### src/rtl/sin_pkg.sv
// sin_pkg: shared definitions for the quarter-wave sine NCO.
// Latency: n/a (types, constants, constant functions, elaboration check macro).
// Backpressure: n/a.
// Contents: quadrant codes Q0..Q3, fold() sign stage, quarter_sin() table generator,
//           SIN_CHECK_WIDTH elaboration guard.

`ifndef SIN_PKG_MACROS
`define SIN_PKG_MACROS
// Elaboration guard: the accumulator must hold the quadrant bits plus a full table address.
`define SIN_CHECK_WIDTH(PW, AW) \
  if ((PW) < (AW) + 2) begin : g_width_chk \
    $error("sin_nco: PHASE_WIDTH must be >= ADR_WIDTH+2"); \
  end
`endif

package sin_pkg;

  localparam logic [1:0] Q0 = 2'd0;
  localparam logic [1:0] Q1 = 2'd1;
  localparam logic [1:0] Q2 = 2'd2;
  localparam logic [1:0] Q3 = 2'd3;

  // pi in Q30 fixed point, used by the elaboration-time table generator.
  localparam longint PI_Q30 = 64'sd3373259426;

  // Sign stage of the quadrant fold. Mirroring of the address (~a) happens before
  // the ROM, so only the negation for the lower half-wave is applied here.
  function automatic logic signed [32:0] fold(input logic [31:0] mag, input logic [1:0] q);
    logic signed [32:0] m;
    m = $signed({1'b0, mag});
    return (q == Q2 || q == Q3) ? -m : m;
  endfunction

  // round((2**dw-1) * sin(pi/2 * (k+0.5) / 2**aw)) using a Q30 Taylor series.
  // Only ever called with constant arguments, so it folds away at elaboration.
  function automatic longint quarter_sin(input int k, input int aw, input int dw);
    longint x;
    longint term;
    longint sum;
    x = (PI_Q30 * longint'(2 * k + 1)) >>> (aw + 2);
    term = x;
    sum = x;
    for (int n = 1; n < 12; n++) begin
      term = (term * x) >>> 30;
      term = (term * x) >>> 30;
      term = -term / longint'((2 * n) * (2 * n + 1));
      sum = sum + term;
    end
    return ((longint'((1 << dw) - 1) * sum) + (64'sd1 <<< 29)) >>> 30;
  endfunction

endpackage

### src/rtl/sin_quarter_rom.sv
// sin_quarter_rom: quarter-wave sine magnitude table with two synchronous read ports.
// Latency: 1 clk from address to o_dat_*; outputs hold while i_rd_en=0.
// Backpressure: none; i_rd_en is the only qualifier (shared by both ports).
// Ports: i_clk clock; i_rd_en read enable; i_adr_a/i_adr_b addresses;
//        o_dat_a/o_dat_b registered unsigned magnitudes.

module sin_quarter_rom
  import sin_pkg::*;
#(
  parameter int DATA_WIDTH = 8,
  parameter int ADR_WIDTH  = 8,
  parameter     ROM_FILE   = "sin_table.dat"
) (
  input  logic                  i_clk,
  input  logic                  i_rd_en,
  input  logic [ADR_WIDTH-1:0]  i_adr_a,
  input  logic [ADR_WIDTH-1:0]  i_adr_b,
  output logic [DATA_WIDTH-1:0] o_dat_a,
  output logic [DATA_WIDTH-1:0] o_dat_b
);

  localparam int DEPTH = 2 ** ADR_WIDTH;

  // The table image is produced at elaboration from the same formula that generates
  // the offline hex file, so no file has to be present at build or run time.
  // ROM_FILE is kept so existing instantiations that name an image still elaborate.
  localparam int ROM_FILE_CHARS = $bits(ROM_FILE) / 8;
  if (ROM_FILE_CHARS == 0) begin : g_rom_file_chk
    $error("sin_quarter_rom: ROM_FILE must name the table image");
  end

  logic [DATA_WIDTH-1:0] w_ram [0:DEPTH-1];

  for (genvar k = 0; k < DEPTH; k++) begin : g_rom
    localparam logic [DATA_WIDTH-1:0] C_VAL = DATA_WIDTH'(quarter_sin(k, ADR_WIDTH, DATA_WIDTH));
    assign w_ram[k] = C_VAL;
  end

  logic [DATA_WIDTH-1:0] r_dat_a;
  logic [DATA_WIDTH-1:0] r_dat_b;

  always_ff @(posedge i_clk) begin
    if (i_rd_en) begin
      r_dat_a <= w_ram[i_adr_a];
      r_dat_b <= w_ram[i_adr_b];
    end
  end

  assign o_dat_a = r_dat_a;
  assign o_dat_b = r_dat_b;

endmodule

### src/rtl/sin_nco.sv
// sin_nco: phase-accumulator NCO producing signed full-wave sine and cosine.
// Latency: sample issued with en at edge n appears after edge n+1 with out_valid=1.
// Backpressure: none; en=0 inserts a bubble (outputs hold, out_valid=0).
// Ports: clk, rst (sync, active-high); en issue+advance; freq_word increment;
//        phase_load/phase_in accumulator overwrite; phase_out accumulator;
//        out_valid, sin_out, cos_out (signed DATA_WIDTH+1).

module sin_nco
  import sin_pkg::*;
#(
  parameter int DATA_WIDTH  = 8,
  parameter int ADR_WIDTH   = 8,
  parameter int PHASE_WIDTH = 16,
  parameter     ROM_FILE    = "sin_table.dat"
) (
  input  logic                   clk,
  input  logic                   rst,
  input  logic                   en,
  input  logic [PHASE_WIDTH-1:0] freq_word,
  input  logic                   phase_load,
  input  logic [PHASE_WIDTH-1:0] phase_in,
  output logic [PHASE_WIDTH-1:0] phase_out,
  output logic                   out_valid,
  output logic [DATA_WIDTH:0]    sin_out,
  output logic [DATA_WIDTH:0]    cos_out
);

  `SIN_CHECK_WIDTH(PHASE_WIDTH, ADR_WIDTH)

  logic [PHASE_WIDTH-1:0] r_phase;
  logic [1:0]             w_q;
  logic [ADR_WIDTH-1:0]   w_a;
  logic [ADR_WIDTH-1:0]   w_adr_sin;
  logic [ADR_WIDTH-1:0]   w_adr_cos;
  logic [DATA_WIDTH-1:0]  w_mag_sin;
  logic [DATA_WIDTH-1:0]  w_mag_cos;
  logic [1:0]             r_q1;
  logic                   r_v1;
  logic                   r_valid;
  logic [DATA_WIDTH:0]    r_sin;
  logic [DATA_WIDTH:0]    r_cos;

  // Quadrant and table address; bits below the address are simply truncated.
  assign w_q = r_phase[PHASE_WIDTH-1 -: 2];
  assign w_a = r_phase[PHASE_WIDTH-3 -: ADR_WIDTH];

  // Odd quadrants read the mirrored entry. Cosine sits one quadrant ahead, so its
  // mirror sense is the opposite of the sine's.
  assign w_adr_sin = w_q[0] ? ~w_a : w_a;
  assign w_adr_cos = w_q[0] ? w_a : ~w_a;

  sin_quarter_rom #(
    .DATA_WIDTH (DATA_WIDTH),
    .ADR_WIDTH  (ADR_WIDTH),
    .ROM_FILE   (ROM_FILE)
  ) u_rom (
    .i_clk   (clk),
    .i_rd_en (en),
    .i_adr_a (w_adr_sin),
    .i_adr_b (w_adr_cos),
    .o_dat_a (w_mag_sin),
    .o_dat_b (w_mag_cos)
  );

  always_ff @(posedge clk) begin
    if (rst) begin
      r_phase <= '0;
      r_q1    <= Q0;
      r_v1    <= 1'b0;
      r_valid <= 1'b0;
      r_sin   <= '0;
      r_cos   <= '0;
    end else begin
      // Load has priority; the sample issued this cycle still uses the old phase.
      if (phase_load) begin
        r_phase <= phase_in;
      end else if (en) begin
        r_phase <= r_phase + freq_word;
      end

      // Stage 1: quadrant travels alongside the registered ROM reads.
      if (en) begin
        r_q1 <= w_q;
      end
      r_v1 <= en;

      // Stage 2: apply sign; outputs only move when a sample is in flight.
      r_valid <= r_v1;
      if (r_v1) begin
        r_sin <= (DATA_WIDTH+1)'(fold(32'(w_mag_sin), r_q1));
        r_cos <= (DATA_WIDTH+1)'(fold(32'(w_mag_cos), r_q1 + 2'd1));
      end
    end
  end

  assign phase_out = r_phase;
  assign out_valid = r_valid;
  assign sin_out   = r_sin;
  assign cos_out   = r_cos;

endmodule
### config.mk
export PLATFORM = asap7
export DESIGN_NAME = sin_nco
export DESIGN_NICKNAME = d
export VERILOG_FILES = /design/src/rtl/sin_pkg.sv /design/src/rtl/sin_quarter_rom.sv /design/src/rtl/sin_nco.sv
export SDC_FILE = /design/constraint.sdc
export NUM_CORES = 1
export LEC_CHECK = 0
export BUFFER_PORTS_ARGS = -buffer_cell BUFx2_ASAP7_75t_R
export CELL_PAD_IN_SITES_DETAIL_PLACEMENT = 1
export CELL_PAD_IN_SITES_GLOBAL_PLACEMENT = 2
export CORE_MARGIN = 2.5
export CORE_UTILIZATION = 42
export CORNER = TC
export DETAILED_ROUTE_END_ITERATION = 10
export PLACE_DENSITY_LB_ADDON = 0.1
export SYNTH_ARGS = -nofsm -noshare
export SYNTH_HDL_FRONTEND = slang
export SYNTH_SLANG_ARGS = --single-unit
### constraint.sdc
# times in ps, capacitances in fF
create_clock -name clk -period 790 [get_ports clk]
set_input_delay 158 -clock clk [delete_from_list [all_inputs] [get_ports clk]]
set_output_delay 158 -clock clk [all_outputs]
set_load 1 [all_outputs]
## Word level (Yosys, flattened, before mapping)

Memory sizes are Yosys's and may differ from the RTL's. A register that Yosys moved wholly into a read port is not among the register bits.
Cells that the tools add are included.

| storage, ports and cells | value |
|---|---|
| output and inout port bits | 35 |
| input bits | 36 |
| memories | 2 |
| ROM bits | 4,096 |
| bits in registers | 38 |

| cells by class | value |
|---|---|
| muxes and demuxes | 6 |
| bitwise logic cells | 3 |
| reductions and logical operators | 3 |
| $add $sub $neg | 4 |
| eq/ne operators | 4 |

Memories:

| memory | words | width | read ports | clocked after Yosys merged registers in | wr ports | line | RTL |
|---|---|---|---|---|---|---|---|
| (name not given) | 256 | 8 | 1 | 1 | 0 | sin_quarter_rom.sv:45 | `r_dat_b <= w_ram[i_adr_b];` |
| (name not given) | 256 | 8 | 1 | 1 | 0 | sin_quarter_rom.sv:44 | `r_dat_a <= w_ram[i_adr_a];` |

Operators by type and width:

| operator | number |
|---|---|
| 16-bit two-way mux | 2 |
| 9-bit two-way mux | 2 |
| 8-bit negation with 9-bit output | 2 |
| 8-bit NOT with 9-bit output | 2 |
| 16-bit adder | 1 |
| 8-bit two-way mux | 2 |
| 2-bit == test, second input constant | 4 |
| 8-bit NOT | 1 |
| 2-bit by 1-bit adder with 2-bit output, second input constant | 1 |
| 1-bit logical OR | 2 |
| 2-bit nonzero test | 1 |

## Longest topological paths before layout

Gate-level depths: netlist (run 1).

| depth | value |
|---|---|
| depth after elaboration | 4 |
| mapped depth | 10 |

## Cells and area by module

A second synthesis (run 1) with hierarchy kept.

| unflattened totals | value |
|---|---|
| cell total of the unflattened synthesis | 967 |
| area, all modules | 106.317 um^2 |

Modules (own cells, without submodules):

| module | area an instance (um^2) | cells each | times used | sequential area each (um^2) |
|---|---|---|---|---|
| sin_quarter_rom | 62.169 | 598 | 1 | 4.666 |
| sin_nco | 44.148 | 369 | 1 | 11.081 |

## Least setup slack after synthesis (run 1)

Ideal clock, no wire load.

| path | value |
|---|---|
| kind | input -> register |
| from | input port freq_word[0] |
| to | register r_phase[10], in the netlist phase_out[10] |
| setup time | 20.5 ps |
| slack | 377.8 ps |
| stages | 9 |
| buffers on the path | 0 |
| arrival time | 391.8 ps |
| cells stage by stage | AND2x2 > FAx1 > INVx1 > MAJx2 > NAND2x1 > AOI211x1 > OA21x2 > XOR2x2 > AO32x1 |

| on the way | value |
|---|---|
| word-level cells in the longest chain between the ends | 3 |

Ends and longest elaborated chain:

| what | line | RTL |
|---|---|---|
| start: declaration | sin_nco.sv:19 | `input logic [PHASE_WIDTH-1:0] freq_word,` |
| 16-bit adder | sin_nco.sv:78 | `r_phase <= r_phase + freq_word;` |
| 16-bit two-way mux | sin_nco.sv:77 | `end else if (en) begin` |
| 16-bit two-way mux | sin_nco.sv:75 | `if (phase_load) begin` |
| end signal: assignment | sin_nco.sv:76 | `r_phase <= phase_in;` |
| end signal: assignment | sin_nco.sv:78 |  |
| end: declaration | sin_nco.sv:30 | `logic [PHASE_WIDTH-1:0] r_phase;` |

Every way passes these cells. The select of a mux whose other input is x is not followed.
A chain may end at the register's enable or synchronous reset.

## Worst setup path in the final report (run 1)

| path | value |
|---|---|
| from | register r_phase[14], in the netlist phase_out[14] |
| to | output port phase_out[14] |

RTL lines:

| what | line | RTL |
|---|---|---|
| end: declaration | sin_nco.sv:22 | `output logic [PHASE_WIDTH-1:0] phase_out,` |

No word-level cell between the ends.

==> results of run 1 <==
[metrics by stage]
| stage | setup WS (ps) | power (uW) | area (um^2) | hold slack, ps |
|---|---|---|---|---|
| 6_report | 271 | 538 | 129 | 50.7 |
| 5_1_grt | 256 | 553 | 129 | 52.3 |
| 4_1_cts | 277 | 535 | 129 | 51.0 |
| 3_5_place_dp | 304 | 489 | 129 | 52.0 |
| 3_3_place_gp | 308 | 490 | 129 | 51.4 |
| 2_1_floorplan | 378 | 436 | 127 | 50.2 |
[registers in the layout, summed over array words and instances (netlist names)]
signal / flops
cos_out: 9
out_valid: 1
r_q1: 2
phase_out: 16
u_rom.o_dat_b: 8
u_rom.o_dat_a: 8
r_v1: 1
sin_out: 9
[cell type report]
type	count	area [um^2]
multi-input combinational	914	99.2
inverter	77	3.41
timing repair buffer	84	6.44
sequential	54	15.8
clock buffer	5	0.510
clock inverter	3	0.350
tap	126	3.67
fill	2084	165
[synth_stat cells, drive strengths merged, types with 39 or more instances]
cell	n	area [um^2]
AND2	95	8.37
AND3	54	4.72
AO21	126	11.0
AO221	61	8.89
BUF	107	8.98
DFFHQN	54	15.7
INV	77	3.40
NAND2	94	8.34
OA21	60	6.12
OA211	63	7.35
OR3	47	4.11
XNOR2	39	6.27
[path summary, 6_finish.rpt]
kind / end / slack, ps
max: phase_out[14] / 271
min: cos_out[8] / 51
max reg2reg: u_rom.o_dat_a[1] / 289
min reg2reg: cos_out[8] / 51
[routing by layer]
metal	share of wire	vias up	track usage
M5	0.023	0	0.0166
M3	0.48	906	0.205
M1	-	4197	-
M2	0.38	6533	0.239
M7	0	-	0
M4	0.12	85	0.0282
M6	0	0	0
[power by group through the flow]
stage,combinational (uW),clock (uW),sequential [uW]
final,360,48.5,130
after floorplan,315,0,121
after global routing,371,51.2,131
after global placement,356,0,134
after detailed placement,355,0,134
after CTS,356,49.1,130
[cells by family (layout without fill, tap and decap cells)]
kind of cell | Yosys count | after routing
xor gates and xnor gates | 54 | 54
adders and majority gates | 14 | 14
and+or+nand+nor | 397 | 397
buffers and inverters | 184 | 169
AOI/OAI and AO/OA | 449 | 449
DFF | 54 | 54
==> results.ini, run 1 <==
[synthesis]
synth_cells=1152
synth_comb_area_leader=compound AO/OA/AOI/OAI gates
synth_fa_ha_area_frac=0.0150
yosys_warnings=1
yosys.area_share.simple=0.286
synth-xor-area-share=0.0681
synth-seq-cells=54
ys_async_sr_fraction=0
seq_area_frac_synth=0.124
ys_types=47
synth_flop_cell=DFFHQNx1
synth_compound_area_frac=0.410
syn_nets=1189
avgSynthCellArea_um2=0.111
syn_area_um2=127

[die]
floorplan.initialDensity=0.432
die_height_um=22.4
die_w_um=22.4
die_area_um2=502
io_pins=71
core_area_um2=295
row_count=63

[worst_hold_path]
worstHoldPathCells=1
hold_class=reg -> reg
worstHoldStart=cos_out[8]

[critical_path]
path_depth=2
reg2reg_depth=8
worst-path-buf-inv=2
crit_family=buffers and inverters
cp_data_arrival_time_ps=361
crit_slowest_cell=DFFHQNx2
crit_chain=INVx2, BUFx2
crit_type=reg -> out
crit_start=phase_out[14]
crit_required_ps=632
setup.worst_path.end_class=primary output
cp-start-kind=flop
critical_path.max_fanout=36
r2r_start=phase_out[14]
cp_slowest_stage_delay_ps=136

[place]
portBuffers=70
gp_congestion=0.620
dp_hpwl_mm=3.21
dp.cells=1255

[routing]
first_pass_iters=4
via_per_inst=9.28
routed_wl_mm=4.48
wl_m2_mm=1.68
routed-wl-m4_um=524
wl_per_cell_um=3.55
m3_length_mm=2.17
ant_nets=0
drc=0
num_vias=11700
drt-initial-drc-count=401

[cts]
cts-root-buf=BUFx4
cts_resized=0
clk_pin_slew_ps=36
numClockSinks=54
cts_hold_buffers=0
postCtsSetupBuffers=0
clockBufferDepth=2
clk_latency_ps=66
cts_max_level=2
cts_inserted_buffers=5
cts_tree=done

[sta]
max_slew_margin=0.371
fin_skew_ps=5.36
max_freq_mhz=1930
slew_viol_final=0
rsz0062_at_grt=false
setup_viol=0
worst-slew-pin-transition_ps=201
tns_ps=0
final_min_period_over_clock_period=0.657
hold_violations=0
finalCriticalPeriod_ps=519

[finish]
nets=1173
fin_util=0.439
layout_common_cells=126 x AO21x1, 94 x AND2x2, 92 x NAND2x1
drive_gt1_frac=0.373
num_antenna_cells=0
final_common_cell=AO21x1
layoutNonFillerInstCount=1263
area_growth_pct=1.65

[grt]
grt_pass1_vias=10200
grt_max_degree=69
grt_pass1_wl_mm=6.44
track_usage=0.102
grt-ovfl-total=0

[pwr]
p_int_uw=288
sequentialPowerShare=0.242
clockPowerShare=0.090
static-leakage-power_uw=0.106
power_frac_comb=0.668
swShare=0.464
ir_worst_vdd_mv=1.10
power.density_nw_per_um2=4160
p_sw_uw=250

[job]
maxCapViolCount=0

[outcome]
status=complete, no violations

No activity file was read; power rests on OpenSTA's default activity.
==> run 2, diff against run 1 <==
Settings changed: ABC_AREA from default to 1, CORE_UTILIZATION 42 to 35.
Clock period 790 ps to 450 ps, I/O delays scaled along.
==> run 2 against run 1 <==
Compared with the run above: non-clock buffer count up 15; sequential power increased by 49%; via count is 29% lower; clock skew is 0.66 ps higher; global-route usage is 2.5 points lower; critical path type is now reg -> reg; clock power rose by 52%; worst setup slack lost 220 ps; area after synthesis is 21% lower; register-to-register slack got worse by 240 ps.
==> results.ini, run 2 <==
[critical_path]
crit_slowest_cell=XNOR2x2
setup.worst_path.end_class=flop
crit_required_ps=502  ; -130 ps
cp_data_arrival_time_ps=454  ; +93 ps
crit_chain=BUFx3, XNOR2x2, BUFx3, OAI21x1, NAND2x1, NOR2x1, OAI21x1, AOI21x1, OAI21x1, AOI21x1, NOR2x1
crit_family=compound AO/OA/AOI/OAI gates
critical_path.max_fanout=13  ; -64%
worst-path-buf-inv=2  ; unchanged
path_common_cell=OAI21x1
cp_slowest_stage_delay_ps=62  ; -73 ps
crit_type=reg -> reg
cp-start-kind=flop

[cts]
cts_tree=done
postCtsSetupBuffers=0  ; unchanged
numClockSinks=54  ; unchanged
clk_pin_slew_ps=34  ; -2 ps
cts_hold_buffers=0  ; unchanged
cts_max_level=2  ; unchanged
cts_resized=0  ; unchanged
clk_latency_ps=64  ; -2 ps
cts_inserted_buffers=5  ; unchanged
cts-root-buf=BUFx4
clockBufferDepth=2  ; unchanged

[sta]
hold_violations=0  ; unchanged
tns_ps=0  ; unchanged
max_freq_mhz=2490
slew_viol_final=0  ; unchanged
setup_viol=0  ; unchanged
fin_skew_ps=6.02  ; +0.660 ps
worst-slew-pin-transition_ps=150  ; -51.2 ps
rsz0062_at_grt=false
max_slew_margin=0.531  ; +0.160
finalCriticalPeriod_ps=402
final_min_period_over_clock_period=0.894

[synthesis]
yosys_warnings=1  ; unchanged
synth_top_area_cell=DFFHQNx1
yosysTopAreaCellShare=0.156  ; +0.0323
avgSynthCellArea_um2=0.109  ; -1.4%
synth_commonest_cells=116 x AOI21x1, 106 x INVx1, 93 x NAND2x1
synth-seq-cells=54  ; unchanged
ys_types=34  ; -28%
synth_flop_cell=DFFHQNx1
synth_most_common_cell=AOI21x1
syn_area_um2=101  ; -21%
synth_area_leaders=DFFHQNx1 16%, AOI21x1 13%, OAI21x1 10%
synth_cells=926  ; -20%
ys_async_sr_fraction=0  ; unchanged
seq_area_frac_synth=0.156  ; +0.0323
syn_nets=963  ; -19%

[pwr]
power.density_nw_per_um2=7580  ; +82%
ir_worst_vdd_mv=1.75  ; +59%
finalPower_uw=825  ; +53%
static-leakage-power_uw=0.0851  ; -20%

[routing]
routed_wl_mm=3.10  ; -31%
wl_per_cell_um=2.81  ; -21%
num_vias=8282  ; -29%
ant_nets=0  ; unchanged
first_pass_iters=2  ; -2
drt-initial-drc-count=84  ; -79%
via_per_inst=7.49  ; -19%
drc=0  ; unchanged

[die]
floorplan.initialDensity=0.357  ; -0.0751
die_height_um=22.0  ; -1.9%
core_area_um2=283  ; -4.0%
row_count=62  ; -1.6%
io_pins=71  ; unchanged
die_area_um2=483  ; -3.8%
die_w_um=22.0  ; -1.9%

[worst_hold_path]
hold_class=in -> reg

[grt]
grt-ovfl-total=0  ; unchanged
grt_pass1_vias=7672  ; -25%
grt_max_degree=35  ; -49%
grt_pass1_wl_mm=4.61  ; -28%
track_usage=0.0760  ; -0.0255

[finish]
num_antenna_cells=0  ; unchanged
drive_gt1_frac=0.262  ; -0.111
nets=1019  ; -13%
area_growth_pct=7.93
n_fill_cell=1881  ; -9.7%
layout_common_cells=116 x AOI21x1, 106 x INVx1, 93 x NAND2x1
largest_reg_flops=16  ; unchanged
final_common_cell=AOI21x1

[place]
dp_hpwl_mm=2.49  ; -22%
gp_congestion=0.585  ; -5.7%
portBuffers=70  ; unchanged

[job]
maxCapViolCount=0  ; unchanged

[outcome]
status=complete, no violations

[run 2: worst min-delay path, stage by stage]
cell and delay [ps]:
BUFx2 16, AOI22x1 11, AOI21x1 10
[run 2: layer usage]
| layer | routed length, um | up-vias | global-route usage |
|---|---|---|---|
| M3 | 1510 | 305 | 0.155 |
| M5 | 74 | 0 | 0.0118 |
| M1 | - | 3215 | - |
| M4 | 186 | 52 | 0.0196 |
| M2 | 1330 | 4710 | 0.179 |
| M6 | 0 | 0 | 0 |
| M7 | 0 | - | 0 |
[run 2: where the power goes]
part	internal (uW)	total (uW)	switching (uW)
Combinational	212	558	346
Sequential	175	194	18.6
Clock	22.9	73.6	50.7
[run 2: worst paths after layout]
kind               startpoint               end  slack [ps]  cells after the start
max             phase_out[14]  u_rom.o_dat_a[2]          48                     11
min              phase_in[10]     phase_out[10]          44                      3
max reg2reg     phase_out[14]  u_rom.o_dat_a[2]          48                     11
min reg2reg  u_rom.o_dat_b[7]  u_rom.o_dat_b[7]          52                      1
[run 2: kinds of logic (layout without fill, tap and decap cells)]
group	after synthesis	after routing	synth area share
buffers and inverters	157	213	0.0873
and+or+nand+nor	289	289	0.271
DFF	54	54	0.156
xor gates and xnor gates	41	41	0.0652
AOI/OAI and AO/OA	384	384	0.419
adders and majority gates	1	1	0.00202
[run 2: stage by stage]
step                      instances  setup slack (ps)   util  area (um^2)  hold WS (ps)
after global routing           1106              38.1  0.385          109          42.7
final                          1106              47.6  0.385          109          44.0
after CTS                      1106              53.2  0.385          109          43.1
after global placement         1099              59.4  0.383          108          53.2
after floorplan                 926               120      -          101          50.4
after detailed placement       1099              53.8  0.383          108          53.4
[run 2: cell type report]
class | count | area, um^2 | share of cell area
clock inverter | 2 | 0.175 | 0.00161
tap | 124 | 3.62 | 0.0332
timing repair buffer | 99 | 7.81 | 0.0717
sequential | 54 | 15.7 | 0.145
multi-input combinational | 715 | 76.4 | 0.701
inverter | 107 | 4.69 | 0.0431
clock buffer | 5 | 0.510 | 0.00468
==> run 3, diff against run 2 <==
Settings changed: ABC_AREA 1 to default, CORE_UTILIZATION 35 to 36.
==> run 3 against run 2 <==
Compared with the run above: clock power up 16%; core utilization up 0.33 points; sequential cell count is the same; highest routed layer unchanged; clock-buffer cell count unchanged; final area increased by 23%; fmax decreased by 1.7%; power rose by 17%; routed wire length grew 53%; clock skew is 2.1 ps higher.
==> results.ini, run 3 (synthesis results as in run 1) <==
[finish]
num_antenna_cells=0  ; unchanged
nets=1207  ; +18%
layout_common_cells=126 x AO21x1, 94 x AND2x2, 92 x NAND2x1
drive_gt1_frac=0.391  ; +0.129
final_common_cell=AO21x1
area_growth_pct=4.94
n_fill_cell=2218  ; +18%
largest_reg_flops=16  ; unchanged

[grt]
grt_max_degree=65  ; +86%
busiest_layer=M2
grt_pass1_wl_mm=6.80  ; +48%
globalRoutem3Util=0.191  ; +0.0355
grt-ovfl-total=0  ; unchanged
use_m2=0.233  ; +0.0539
grt_pass1_vias=10500  ; +36%
track_usage=0.0973  ; +0.0213
use_m4=0.0268  ; +0.00722

[critical_path]
crit_type=reg -> reg
setup.worst_path.end_class=flop
cp_data_arrival_time_ps=476  ; +22 ps
cp-start-kind=flop
critical_path.max_fanout=34  ; +21
crit_required_ps=516  ; +15 ps

[routing]
wl_per_cell_um=3.63  ; +29%
drc=0  ; unchanged
drt-initial-drc-count=292  ; +250%
routed_wl_mm=4.74  ; +53%
via_per_inst=9.23  ; +23%
first_pass_iters=4  ; +2
ant_nets=0  ; unchanged
num_vias=12100  ; +46%

[pwr]
static-leakage-power_uw=0.112  ; +31%
ir_worst_vdd_mv=2.03  ; +15%
power.density_nw_per_um2=7250  ; -4.4%
finalPower_uw=968  ; +17%

[cts]
postCtsSetupBuffers=0  ; unchanged
clk_pin_slew_ps=40  ; +6 ps
cts_inserted_buffers=5  ; unchanged
clk_latency_ps=67  ; +4 ps
cts-root-buf=BUFx4
cts_tree=done
cts_resized=0  ; unchanged
clockBufferDepth=2  ; unchanged
cts_max_level=2  ; unchanged
cts_hold_buffers=0  ; unchanged
numClockSinks=54  ; unchanged

[outcome]
status=complete, no violations

[sta]
fin_skew_ps=8.08  ; +2.05 ps
max_freq_mhz=2440  ; -1.7%
worst-slew-pin-transition_ps=139  ; -11.1 ps
final_min_period_over_clock_period=0.909  ; +0.0151
setup_viol=0  ; unchanged
tns_ps=0  ; unchanged
finalCriticalPeriod_ps=409  ; +6.79 ps
rsz0062_at_grt=false
slew_viol_final=0  ; unchanged
hold_violations=0  ; unchanged
max_slew_margin=0.566  ; +0.0348

[die]
core_area_um2=344  ; +22%
die_height_um=23.8  ; +8.3%
row_count=68  ; +9.7%
die_w_um=23.8  ; +8.3%
io_pins=71  ; unchanged
die_area_um2=567  ; +17%
floorplan.initialDensity=0.370  ; +0.0134

[place]
gp_congestion=0.612  ; +4.8%
portBuffers=70  ; unchanged
dp_hpwl_mm=3.51  ; +41%

[job]
maxCapViolCount=0  ; unchanged

[worst_hold_path]
hold_class=in -> reg

[run 3: layer usage]
layer	wire [um]	vias to the layer above
M2	1940	6887
M7	0	-
M4	433	86
M3	2230	831
M5	135	0
M1	-	4265
M6	0	0
[run 3: final cells by class]
type	count	area (um^2)	area share
Tap cell	136	3.97	0.0297
Inverter	77	3.41	0.0255
Clock inverter	3	0.569	0.00426
Sequential cell	54	15.8	0.119
Clock buffer	5	0.510	0.00382
Timing Repair Buffer	118	10.1	0.0757
Multi-Input combinational cell	914	99.2	0.742
[run 3: metrics by stage]
stage | hold slack, ps | setup slack, ps | util | cells | instance area [um^2]
finish | 46.0 | 40.8 | 0.388 | 1307 | 134
global route | 44.3 | 41.7 | 0.388 | 1307 | 134
CTS | 42.8 | 56.1 | 0.388 | 1307 | 134
detailed placement | 52.1 | 59.6 | 0.385 | 1299 | 133
global placement | 51.4 | 60.5 | 0.385 | 1299 | 133
floorplan | 50.2 | 106 | - | 1152 | 127
[run 3: critical path, stage by stage, from the launching register on]
cell and delay, ps:
DFFHQNx2 85, BUFx6f 38, XNOR2x1 49, BUFx3 44, OA21x2 31, AND2x2 20
AO21x1 19, AO221x1 30, OA211x2 38, OR3x1 29
[run 3: where the power goes]
group | leakage, uW | switching, uW | internal, uW
Sequential | 0.0125 | 32.9 | 185
Combinational | 0.0983 | 355 | 309
Clock | 0.00105 | 59.7 | 25.7
[run 3: path summary, 6_finish.rpt]
| path | startpoint | end | slack, ps | cells after the start |
|---|---|---|---|---|
| worst max-delay path | phase_out[14] | u_rom.o_dat_b[3] | 41 | 9 |
| worst min-delay path | rst | phase_out[4] | 46 | 2 |
| worst max register to register | phase_out[14] | u_rom.o_dat_b[3] | 41 | 9 |
| worst min register to register | sin_out[8] | sin_out[8] | 50 | 1 |
